===== config.mk =====
export PLATFORM = ihp-sg13g2
export DESIGN_NAME = ir_bus_regs
export DESIGN_NICKNAME = d
export VERILOG_FILES = /design/src/rtl/ir_bus_regs_pkg.sv /design/src/rtl/ir_tick_gen.sv /design/src/rtl/ir_bus_regs.sv
export SDC_FILE = /design/constraint.sdc
export NUM_CORES = 1
export LEC_CHECK = 0
export BUFFER_PORTS_ARGS = -buffer_cell sg13g2_buf_2
export CORE_UTILIZATION = 55
export DETAILED_ROUTE_END_ITERATION = 7
export GPL_TIMING_DRIVEN = 0
export PLACE_DENSITY_LB_ADDON = 0.15
export SLEW_MARGIN = 20
export SYNTH_ARGS = -nofsm -noshare
export SYNTH_HDL_FRONTEND = slang
export SYNTH_HIERARCHICAL = 1
export SYNTH_SLANG_ARGS = --single-unit

===== constraint.sdc =====
create_clock -name CLK -period 1.69 [get_ports CLK]
set_input_delay 0.338 -clock CLK [delete_from_list [all_inputs] [get_ports CLK]]
set_output_delay 0.338 -clock CLK [all_outputs]
set_load 0.01 [all_outputs]

===== src/rtl/ir_bus_regs_pkg.sv =====
// Shared definitions for the IR bus register block and the transmitter mux.
package ir_bus_regs_pkg;

  // Register offsets inside the four-address IR window.
  localparam logic [1:0] REG_CMD     = 2'd0;
  localparam logic [1:0] REG_COLOUR  = 2'd1;
  localparam logic [1:0] REG_STATUS  = 2'd2;
  localparam logic [1:0] REG_TIMEOUT = 2'd3;

  // STATUS register bit positions.
  localparam int STAT_ACTIVE  = 0;
  localparam int STAT_TIMEOUT = 1;
  localparam int STAT_ERR     = 2;

  // COMMAND bit positions: {fwd, back, left, right}.
  localparam int CMD_RIGHT = 0;
  localparam int CMD_LEFT  = 1;
  localparam int CMD_BACK  = 2;
  localparam int CMD_FWD   = 3;

  // One-hot car select codes: {yellow, green, blue, red}.
  localparam logic [3:0] COLOUR_RED    = 4'b0001;
  localparam logic [3:0] COLOUR_BLUE   = 4'b0010;
  localparam logic [3:0] COLOUR_GREEN  = 4'b0100;
  localparam logic [3:0] COLOUR_YELLOW = 4'b1000;

  // Command state: IDLE means the car is stopped.
  typedef enum logic {
    ST_IDLE   = 1'b0,
    ST_ACTIVE = 1'b1
  } state_e;

  // True when exactly one bit of a 4-bit value is set.
  function automatic logic is_onehot4(input logic [3:0] v);
    return (v != 4'd0) && ((v & (v - 4'd1)) == 4'd0);
  endfunction

endpackage


===== src/rtl/ir_tick_gen.sv =====
// Free-running prescaler emitting a one-cycle TICK every CLK_FREQ_HZ/TICK_HZ cycles.
module ir_tick_gen #(
  parameter int CLK_FREQ_HZ = 50_000_000,
  parameter int TICK_HZ     = 100
) (
  input  logic CLK,
  input  logic RST,
  output logic TICK
);

  localparam int DIV   = (CLK_FREQ_HZ / TICK_HZ > 0) ? CLK_FREQ_HZ / TICK_HZ : 1;
  localparam int CNT_W = (DIV > 1) ? $clog2(DIV) : 1;
  localparam logic [CNT_W-1:0] LAST = CNT_W'(DIV - 1);

  logic [CNT_W-1:0] cnt_q;

  assign TICK = (cnt_q == LAST);

  // Count 0..DIV-1 and wrap; bus activity never touches this counter.
  always_ff @(posedge CLK or posedge RST) begin
    // NOTE: sequential state uses non-blocking (<=) so every register samples pre-edge values.
    if (RST) begin
      cnt_q <= '0;
    end else if (TICK) begin
      cnt_q <= '0;
    end else begin
      cnt_q <= cnt_q + 1'b1;
    end
  end

endmodule


===== src/rtl/ir_bus_regs.sv =====
// Bus-slave register stage feeding the IR transmitter, with a command watchdog.
module ir_bus_regs
  import ir_bus_regs_pkg::*;
#(
  parameter logic [7:0] BASE_ADDR       = 8'h90,
  parameter int         CLK_FREQ_HZ     = 50_000_000,
  parameter int         TICK_HZ         = 100,
  parameter logic [7:0] DEFAULT_TIMEOUT = 8'd50
) (
  input  logic       CLK,
  input  logic       RST,
  input  logic [7:0] BUS_ADDR,
  input  logic [7:0] BUS_DATA_IN,
  input  logic       BUS_WE,
  input  logic       BUS_RE,
  output logic [7:0] BUS_DATA_OUT,
  output logic       BUS_DATA_OE,
  output logic [3:0] COMMAND,
  output logic [3:0] COLOUR_SEL,
  output logic       CMD_ACTIVE
);

  state_e     state_q, state_d;
  logic [3:0] cmd_q, cmd_d;
  logic [7:0] timer_q, timer_d;
  logic [3:0] colour_q;
  logic [7:0] timeout_q;
  logic       flag_timeout_q, flag_err_q;
  logic       expire;
  logic       tick;

  logic [7:0] offset;
  logic       in_win, wr_en, rd_en, cmd_wr, status_rd;
  logic [1:0] reg_sel;
  logic [7:0] rd_data;

  ir_tick_gen #(
    .CLK_FREQ_HZ(CLK_FREQ_HZ),
    .TICK_HZ    (TICK_HZ)
  ) u_tick_gen (
    .CLK (CLK),
    .RST (RST),
    .TICK(tick)
  );

  // Address decode; a simultaneous write suppresses the read.
  always_comb begin
    offset    = BUS_ADDR - BASE_ADDR;
    in_win    = (offset < 8'd4);
    reg_sel   = offset[1:0];
    wr_en     = BUS_WE && in_win;
    rd_en     = BUS_RE && !BUS_WE && in_win;
    cmd_wr    = wr_en && (reg_sel == REG_CMD);
    status_rd = rd_en && (reg_sel == REG_STATUS);
  end

  // Next-state logic: CMD writes win over watchdog expiry on the same cycle.
  always_comb begin
    // NOTE: every output gets a default first so no path leaves a latch behind.
    state_d = state_q;
    cmd_d   = cmd_q;
    timer_d = timer_q;
    expire  = 1'b0;
    unique case (state_q)
      ST_IDLE: begin
        if (cmd_wr && (BUS_DATA_IN[3:0] != 4'd0)) begin
          state_d = ST_ACTIVE;
          cmd_d   = BUS_DATA_IN[3:0];
          timer_d = timeout_q;
        end
      end
      ST_ACTIVE: begin
        if (cmd_wr) begin
          cmd_d   = BUS_DATA_IN[3:0];
          timer_d = timeout_q;
          if (BUS_DATA_IN[3:0] == 4'd0) state_d = ST_IDLE;
        end else if (tick && (timeout_q != 8'd0)) begin
          if (timer_q <= 8'd1) begin
            expire  = 1'b1;
            state_d = ST_IDLE;
            cmd_d   = 4'd0;
            timer_d = 8'd0;
          end else begin
            timer_d = timer_q - 8'd1;
          end
        end
      end
      default: state_d = ST_IDLE;
    endcase
  end

  // Command state, live command and watchdog timer registers.
  always_ff @(posedge CLK or posedge RST) begin
    if (RST) begin
      state_q <= ST_IDLE;
      cmd_q   <= 4'd0;
      timer_q <= 8'd0;
    end else begin
      state_q <= state_d;
      cmd_q   <= cmd_d;
      timer_q <= timer_d;
    end
  end

  // Configuration registers and sticky flags; a flag set beats a read-clear.
  always_ff @(posedge CLK or posedge RST) begin
    if (RST) begin
      colour_q       <= COLOUR_RED;
      timeout_q      <= DEFAULT_TIMEOUT;
      flag_timeout_q <= 1'b0;
      flag_err_q     <= 1'b0;
    end else begin
      if (wr_en && (reg_sel == REG_TIMEOUT)) timeout_q <= BUS_DATA_IN;
      if (expire)         flag_timeout_q <= 1'b1;
      else if (status_rd) flag_timeout_q <= 1'b0;
      if (wr_en && (reg_sel == REG_COLOUR)) begin
        if (is_onehot4(BUS_DATA_IN[3:0])) colour_q   <= BUS_DATA_IN[3:0];
        else                              flag_err_q <= 1'b1;
      end else if (status_rd) begin
        flag_err_q <= 1'b0;
      end
    end
  end

  // Read data mux from the pre-edge register contents.
  always_comb begin
    rd_data = 8'h00;
    unique case (reg_sel)
      REG_CMD:     rd_data = {4'd0, cmd_q};
      REG_COLOUR:  rd_data = {4'd0, colour_q};
      REG_STATUS:  rd_data = {5'd0, flag_err_q, flag_timeout_q, (state_q == ST_ACTIVE)};
      REG_TIMEOUT: rd_data = timeout_q;
      default:     rd_data = 8'h00;
    endcase
  end

  // Registered read port: data and OE are valid for one cycle after the strobe.
  always_ff @(posedge CLK or posedge RST) begin
    if (RST) begin
      BUS_DATA_OUT <= 8'h00;
      BUS_DATA_OE  <= 1'b0;
    end else begin
      BUS_DATA_OE  <= rd_en;
      BUS_DATA_OUT <= rd_en ? rd_data : 8'h00;
    end
  end

  assign COMMAND    = cmd_q;
  assign COLOUR_SEL = colour_q;
  assign CMD_ACTIVE = (state_q == ST_ACTIVE);

endmodule


# [Word level (Yosys, flattened, before mapping)]
# Cells that the tools add are included.
[word_totals] register_bits=55 in_bits=20 output_inout_bits=18 word_cells=75
[op_classes] addsub=4 magnitude_cmp=2 n_eq_ne=8 muxes=27 bitwise=2 n_reduce_logical=22
[ops] operator="8-bit two-way mux" count=5
[ops] operator="8-bit case mux with 4 select lines" count=1
[ops] operator="19-bit by 1-bit adder with 19-bit output (second input constant)" count=1
[ops] operator="19-bit equality test (second input constant)" count=1
[ops] operator="19-bit two-way mux" count=1
[ops] operator="4-bit two-way mux" count=4
[ops] operator="8-bit case mux with 2 select lines" count=1
[ops] operator="1-bit two-way mux" count=13
[ops] operator="1-bit logical AND" count=10
[ops] operator="8-bit by 1-bit <= comparator with 1-bit output (second input constant)" count=1
[ops] operator="4-bit zero test" count=2
[ops] operator="8-bit by 3-bit < comparator with 1-bit output (second input constant)" count=1
[ops] operator="4-bit case mux with 2 select lines" count=1
[ops] operator="8-bit nonzero test" count=1
[ops] operator="8-bit by 1-bit subtractor with 8-bit output (second input constant)" count=1
[ops] operator="8-bit subtractor (second input constant)" count=1
[ops] operator="3-bit by 1-bit != test with 1-bit output (second input constant)" count=2
[ops] operator="2-bit AND reduction" count=3
[ops] operator="4-bit bitwise AND" count=1
[ops] operator="2-bit equality test (second input constant)" count=2
[ops] operator="2-bit != test (second input constant)" count=2
[ops] operator="2-bit nonzero test" count=2
[ops] operator="4-bit nonzero test" count=1
[ops] operator="4-bit by 1-bit subtractor with 4-bit output (second input constant)" count=1
[ops] operator="6 further kinds" count=6

# [Depth between registers and ports, before layout]
# Gate-level depths: netlist of the first run.
[depth] word_depth=7 ltp_mapped=7 ltp_nobuf=6

# [Modules after synthesis]
# Netlist of the first run, hierarchy kept.
[modules_own_cells] mod="ir_bus_regs" n_inst=1 cells_per_inst=190 area_each_um2=3421.9 seq_area_each_um2=1763.6
[modules_own_cells] mod="ir_tick_gen" n_inst=1 cells_per_inst=84 area_each_um2=1622.1 seq_area_each_um2=930.8

# [Least setup slack after synthesis of the first run]
# Ideal clock, no wire load.
[synth_path] kind="flip-flop to flip-flop" startpoint="register u_tick_gen.cnt_q[15]" endpoint="register timer_q[1]" setup_time_ns=0.119 t_arrival_ns=1.311 required_ns=1.571 slack_ns=0.259 path_stages_with_launch=8 n_path_buf=1 period_less_slack_ns=1.431 path_cell_list="dfrbpq_1 > nand4_1 > or4_1 > nor4_2 > a21o_1 > buf_1 > nand3_1 > a21o_1"
[synth_via] elab_chain_cells=4
[synth_lines] element="start: declaration" line_no="ir_tick_gen.sv:15" text="logic [CNT_W-1:0] cnt_q;"
[synth_lines] element="start signal: assignment" line_no="ir_tick_gen.sv:27" text="cnt_q <= cnt_q + 1'b1;"
[synth_lines] element="19-bit equality test" line_no="ir_tick_gen.sv:17" text="assign TICK = (cnt_q == LAST);"
[synth_lines] element="via tick" line_no="ir_bus_regs.sv:30" text="logic tick;"
[synth_lines] element="1-bit logical AND" line_no="ir_bus_regs.sv:77" text="end else if (tick && (timeout_q != 8'd0)) begin"
[synth_lines] element="3-bit by 1-bit != test with 1-bit output (no line)"
[synth_lines] element="2-bit AND reduction (no line)"
[synth_lines] element="end signal: assignment" line_no="ir_bus_regs.sv:101" text="timer_q <= timer_d;"
[synth_lines] element="end: declaration" line_no="ir_bus_regs.sv:25" text="logic [7:0] timer_q, timer_d;"
# The timed path passes the listed nets, and every way through them passes these cells.
# A chain may end at the register's enable or synchronous reset.

# [Final worst setup path of the first run]
[layout_path] startpoint="register u_tick_gen.cnt_q[15]" endpoint="register timer_q[2]"
# Same word-level chain as after synthesis.

==> flow_metrics.py, run 1 <==
metrics = {
    "status": {
        "status": "finished, final reports clean",
    },
    "die": {
        "die_h_um": 131,
        "core-area_sq_um": 8620,
        "initial_utilization_pct": 58.5,
        "die_area_sq_um": 17100,
        "ios": 38,
        "num_tap_cells": 0,
        "num_rows": 24,
        "fp.dieW_um": 131,
    },
    "timing": {
        "skew_ps": 8.91,
        "drv_fanout": 0,
        "fmax_mhz": 616,
        "drv_slew": 0,
        "fin_crit_ps": 1620,
        "slew_headroom_pct": 86.4,
        "finalSetupViolations": 0,
        "hold_viol": 0,
        "period_share_pct": 96.1,
        "tightest_slew_ps": 341,
    },
    "critical_path": {
        "cp.required_ps": 1820,
        "cp-start-kind": "flip-flop",
        "cp_data_arrival_time_ps": 1760,
        "cp_max_fo": 8,
        "end_kind": "flip-flop",
        "path_class": "reg -> reg",
    },
    "global_routing": {
        "grt_pass1_wl_um": 14100,
        "grt-ovfl-total": 0,
        "grt_max_degree": 9,
        "antenna_found_initial": 0,
        "grt_pass1_vias": 2337,
        "grtUsageTotal_pct": 7.21,
    },
    "synth": {
        "yosysTopAreaCell": "dfrbpq_1",
        "yosys_warnings": 4,
        "ys_seq_elements": 55,
        "synth.area.top_cells": "dfrbpq_1 (53%), o21ai_1 (4.5%), mux2_1 (4.0%), nand3_1 (4.0%), xnor2_1 (3.2%)",
        "synth_area_sq_um": 5040,
        "yosysUniqueCellTypes": 34,
        "synthFlopType": "dfrbpq_1",
        "synth_commonest_cells": "dfrbpq_1 (55), o21ai_1 (25), nand3_1 (22), inv_1 (19), nand2_1 (18)",
        "synth_top_area_share_pct": 53.4,
        "ys_seq_area_share_pct": 53.4,
        "synth_most_common_cell": "dfrbpq_1",
        "synth_cells": 274,
        "syn_avg_cell_area_sq_um": 18.4,
        "syn-num-nets": 294,
    },
    "routing": {
        "via_per_inst": 6.48,
        "drt-total-wl_um": 8780,
        "drt_iter0_drc": 130,
        "wl_per_cell_um": 25.6,
        "antenna_left": 0,
        "route.detailed.drc": 0,
        "dr.pass1.iters": 4,
        "dr_total_vias": 2221,
    },
    "cts": {
        "clk_path_buf_depth": 2,
        "cts_tree": "built",
        "htreeDepth": 3,
        "clk_latency_ps": 240,
        "clock_tree.root_cell": "buf_4",
        "path_clk_slew_ps": 60,
        "clock-sinks": 55,
        "cts_made_buffers": 9,
    },
    "placed_design": {
        "gp_congestion": 0.498,
        "numPortBuffers": 37,
        "dpl-instance-area_sq_um": 5520,
        "hpwl_um": 6700,
    },
    "final_layout": {
        "multiInputGateArea_sq_um": 2160,
        "fin_area_sq_um": 5690,
        "area_growth_pct": 12.7,
        "layout-drive-gt1-share_pct": 17.5,
        "final_core_util_pct": 66.0,
        "fillers": 437,
        "seq_area_sq_um": 2700,
        "antenna-diode-count": 0,
        "final_nets": 364,
    },
    "pwr": {
        "peakVddDrop_v": 0.00525,
        "power.density_nw_per_um2": 417,
        "leakage_nw": 208,
    },
    "worst_hold_path": {
        "hp-class": "in -> reg",
    },
    "job": {
        "cap_violations": 0,
    },
}
report_power, final:
group / total, mW / internal [mW] / switching (mW)
Sequential: 1.78 / 1.76 / 0.0133
Clock: 0.471 / 0.198 / 0.272
Combinational: 0.123 / 0.0544 / 0.0683
metrics by stage:
stage	TNS (ps)	worst slack, ps	power, mW	cells	hold WS, ps
after floorplan	0	259	1.87	274	256
after global placement	-1380	-148	1.91	311	281
after detailed placement	-653	-97.5	1.92	331	281
after CTS	0	50.1	2.38	341	245
after global routing	-16.9	-13.0	2.44	343	220
final	0	66.1	2.37	343	248
state kept, by name, indices dropped and copies added (netlist names):
name	cells
u_tick_gen/cnt_q	19
COMMAND	4
timeout_q	8
CMD_ACTIVE	1
COLOUR_SEL	4
BUS_DATA_OUT	8
flag_timeout_q	1
BUS_DATA_OE	1
timer_q	8
flag_err_q	1
critical path, cell delays in order, from the launching register on:
cell	delay, ps
dfrbpq_1	240
nand4_1	160
or4_1	220
nor4_2	170
buf_4	160
a21o_1	100
buf_1	80
buf_2	130
nand3_1	120
a21o_1	140
logic make-up (layout without fill, tap and decap cells):
kind of cell | Yosys count | in the layout | share of synthesized area [%]
flops | 55 | 55 | 53.4
simple gates | 111 | 111 | 22.0
compound gates | 51 | 51 | 10.6
xor+xnor | 14 | 14 | 4.03
buf+inv | 29 | 98 | 3.78
mux | 14 | 14 | 6.22
what timing repair did:
action                                 4_1_cts  5_1_grt
gates resized for setup                      3        1
pin swaps                                    0        2
endpoints found under the hold margin        0        0
hold buffers                                 0        0
setup endpoints to repair                   12       11
setup buffers                                0        2
gates cloned                                 0        0
layout make-up:
| class | instances | area share [%] |
|---|---|---|
| plain buffers | 10 | 1.53 |
| clock buffers | 9 | 2.30 |
| inverters | 19 | 1.82 |
| repair buffers | 59 | 8.87 |
| flip-flops and latches | 55 | 47.4 |
| multi-input cells | 190 | 38.0 |
| clock inverters | 1 | 0.0957 |
cell usage in the layout (no fill, tap or decap):
master and n:
nor2_1 9, nand2_2 1, nor4_1 4, nand3_1 22, and4_1 1, mux2_1 11
o21ai_1 25, dfrbpq_2 1, or2_1 4, or3_2 1, a22oi_1 1, mux4_1 3
nor3_2 1, or3_1 4, buf_1 25, nor4_2 2, nand4_1 10, or4_1 5
buf_2 42, a21oi_1 9, dfrbpq_1 54, a21o_1 10, nor2b_1 2, xor2_1 3
inv_1 20, nand2_1 18, nor3_1 4, a221oi_1 6, and3_1 2, xnor2_1 11
nand2b_1 6, buf_4 11, nand3b_1 8, and2_1 6, nor2_2 1
final timing paths:
| kind | start | endpoint | slack, ps | cells after the start |
|---|---|---|---|---|
| worst max register to register | u_tick_gen/cnt_q[15] | timer_q[2] | 70 | 9 |
| worst min-delay path | BUS_DATA_IN[5] | timeout_q[5] | 250 | 2 |
| max in group asynchronous | RST | timer_q[1] | 830 | 4 |
| worst max-delay path | u_tick_gen/cnt_q[15] | timer_q[2] | 70 | 9 |
| min in group asynchronous | RST | u_tick_gen/cnt_q[16] | 460 | 3 |
| worst min register to register | timeout_q[5] | BUS_DATA_OUT[5] | 300 | 1 |
routing by layer:
layer	routed length, um	up-vias	global-route usage (%)	part of all wire, %
Metal5	0	-	0	0
Metal4	154	0	0	1.8
Metal3	4030	42	11.5	46
Metal2	4590	1008	18.1	52
Metal1	-	1171	-	-
Note: power is estimated with default switching activity, not from simulation.
==> run 2: changes to the inputs <==
--- a/config.mk
+++ b/config.mk
@@ -5,6 +5,7 @@
 export SDC_FILE = /design/constraint.sdc
 export NUM_CORES = 1
 export LEC_CHECK = 0
+export ABC_AREA = 1
 export BUFFER_PORTS_ARGS = -buffer_cell sg13g2_buf_2
 export CORE_UTILIZATION = 55
 export DETAILED_ROUTE_END_ITERATION = 7
==> flow_metrics.py, run 2 <==
metrics = {
    "status": {
        "status": "finished, final reports clean",
    },
    "timing": {
        "slew_headroom_pct": 83.4,
        "fin_crit_ps": 1580,
        "fmax_mhz": 632,
        "whs_ps": 241,
        "tightest_slew_ps": 415,
        "drv_slew": 0,
        "finalSetupViolations": 0,
        "skew_ps": 6.05,
        "drv_fanout": 0,
        "fin_ws_ps": 108,
        "period_share_pct": 93.6,
        "hold_viol": 0,
    },
    "critical_path": {
        "path_class": "reg -> reg",
        "cp_data_arrival_time_ps": 1700,
        "cp_max_fo": 5,
        "regToRegSetupSlack_ps": 110,
        "cp.required_ps": 1800,
        "cp-start-kind": "flip-flop",
        "end_kind": "flip-flop",
    },
    "routing": {
        "route.metal4.wl_um": 327,
        "via_per_inst": 5.82,
        "wl_per_cell_um": 22.5,
        "route.detailed.drc": 0,
        "dr_total_vias": 2225,
        "wl_metal2_um": 4870,
        "drt-total-wl_um": 8600,
        "dr.pass1.iters": 4,
        "dr_wl_metal3_um": 3400,
        "antenna_left": 0,
        "drt_iter0_drc": 153,
    },
    "cts": {
        "clk_path_buf_depth": 2,
        "clk_latency_ps": 230,
        "path_clk_slew_ps": 50,
        "hold_buffers": 0,
        "clock_tree.root_cell": "buf_4",
        "htreeDepth": 3,
        "cts_made_buffers": 9,
        "clock-sinks": 55,
        "cts_tree": "built",
    },
    "synth": {
        "ys_seq_elements": 55,
        "synth_commonest_cells": "nand2_1 (92), dfrbpq_1 (55), inv_1 (38), nor2_1 (17), o21ai_1 (15)",
        "yosys_warnings": 4,
        "syn_avg_cell_area_sq_um": 15.6,
        "synth_comb_area_leader": "simple AND/OR/NAND/NOR gates",
        "synth_simple_gate_area_share_pct": 29.6,
        "synthFlopType": "dfrbpq_1",
        "synth_top_area_share_pct": 54.8,
        "synthXorXnorAreaFrac_pct": 3.25,
        "muxShareOfSynthArea_pct": 0.738,
        "synth_compound_area_share_pct": 6.35,
        "synth_most_common_cell": "nand2_1",
        "syn-num-nets": 336,
        "ys_seq_area_share_pct": 54.8,
        "yosysUniqueCellTypes": 29,
        "yosysTopAreaCell": "dfrbpq_1",
        "synth.area.top_cells": "dfrbpq_1 (55%), nand2_1 (14%), inv_1 (4.2%), o21ai_1 (2.8%), nor2_1 (2.5%)",
        "synth_area_sq_um": 4920,
        "synth_cells": 316,
    },
    "final_layout": {
        "layout_common_cells": "nand2_1 (92), dfrbpq_1 (54), inv_1 (39), buf_2 (39), buf_1 (20)",
        "mostFrequentLayoutCell": "nand2_1",
        "largest_reg_flops": 19,
        "area_growth_pct": 12.7,
        "regMostFlops": "u_tick_gen/cnt_q",
        "fin_area_sq_um": 5540,
        "final_nets": 403,
        "antenna-diode-count": 0,
        "layout-drive-gt1-share_pct": 19.9,
        "layout.cells.non_filler": 382,
    },
    "die": {
        "initial_utilization_pct": 57.6,
        "num_tap_cells": 0,
        "fp.dieW_um": 130,
        "ios": 38,
        "num_rows": 24,
        "die_h_um": 130,
        "die_area_sq_um": 16800,
        "core-area_sq_um": 8530,
    },
    "pwr": {
        "p_total_mw": 2.44,
        "power.density_nw_per_um2": 440,
        "peakVddDrop_v": 0.00693,
        "leakage_nw": 212,
    },
    "placed_design": {
        "dp.cells": 365,
        "dpl-instance-area_sq_um": 5340,
        "gp_congestion": 0.455,
        "numPortBuffers": 37,
        "hpwl_um": 6470,
        "pre_cts_ws_ps": -145,
    },
    "global_routing": {
        "use_metal3_pct": 10.6,
        "grt-ovfl-total": 0,
        "gr-usage-metal2_pct": 20.5,
        "grt_max_degree": 9,
        "use_metal4_pct": 0.0858,
        "antenna_found_initial": 0,
        "grtUsageTotal_pct": 7.50,
        "grt_pass1_wl_um": 13700,
        "busiest_layer": "Metal2",
        "grt_pass1_vias": 2217,
    },
    "job": {
        "cap_violations": 0,
    },
    "worst_hold_path": {
        "hp-class": "in -> reg",
    },
}
run 2: cell types whose count changed after synthesis, sizes merged, moves of 11 or more:
cell,delta
nor2,+11
inv,+22
nand3,-11
nand2,+82
run 2: kinds of logic (layout without fill, tap and decap cells):
logic type / count (synthesis) / in the layout
AOI/OAI and AO/OA: 33 / 33
DFF: 55 / 55
and+or+nand+nor: 171 / 171
xor gates and xnor gates: 11 / 11
buffers and inverters: 44 / 110
muxes: 2 / 2
run 2: layer usage:
metal   vias to the layer above  share of wire, %
Metal1                     1183                 -
Metal5                        -             0.023
Metal3                       63                40
Metal2                      977                57
Metal4                        2               3.8
run 2: worst max-delay path, cell delays in order (launching register included):
cell	delay, ps
dfrbpq_1	210
nand2_2	90
nor3_2	120
nand4_1	200
nor3_2	170
nand4_1	170
nor3_2	200
nand3_1	160
nand2b_2	50
nor2b_2	90
run 2: power by group:
part	switching, mW	total (mW)	internal (mW)
clock network	0.263	0.461	0.198
registers	0.0253	1.82	1.80
logic	0.0889	0.151	0.0626
run 2: area by class of cell:
cell class,instances,area (sq um)
Fill cell,451,3000
Sequential cell,55,2700
Multi-Input combinational cell,217,1970
Timing Repair Buffer,57,481
Inverter,41,232
Clock buffer,9,131
Buffer,2,18.1
Clock inverter,1,5.44
run 2: final timing paths:
check	start	end	cells past startpoint
max in group asynchronous	RST	COLOUR_SEL[2]	5
setup / recovery	u_tick_gen/cnt_q[1]	u_tick_gen/cnt_q[18]	9
hold / removal	BUS_DATA_IN[4]	timeout_q[4]	2
setup reg to reg	u_tick_gen/cnt_q[1]	u_tick_gen/cnt_q[18]	9
hold reg to reg	u_tick_gen/cnt_q[0]	u_tick_gen/cnt_q[0]	1
min in group asynchronous	RST	flag_timeout_q	3
run 2: per-stage QoR:
step / utilization (%) / TNS [ps]
6_report: 64.9 / 0
3_5_place_dp: 62.5 / -459
4_1_cts: 64.4 / 0
2_1_floorplan: - / 0
3_3_place_gp: 61.5 / -269
5_1_grt: 64.9 / -24.6
run 2: what timing repair did:
item	4_1_cts	5_1_grt
setup buffers	3	5
pin swaps	3	6
gates resized for setup	0	3
hold endpoints to repair	0	0
setup endpoints to repair	5	12
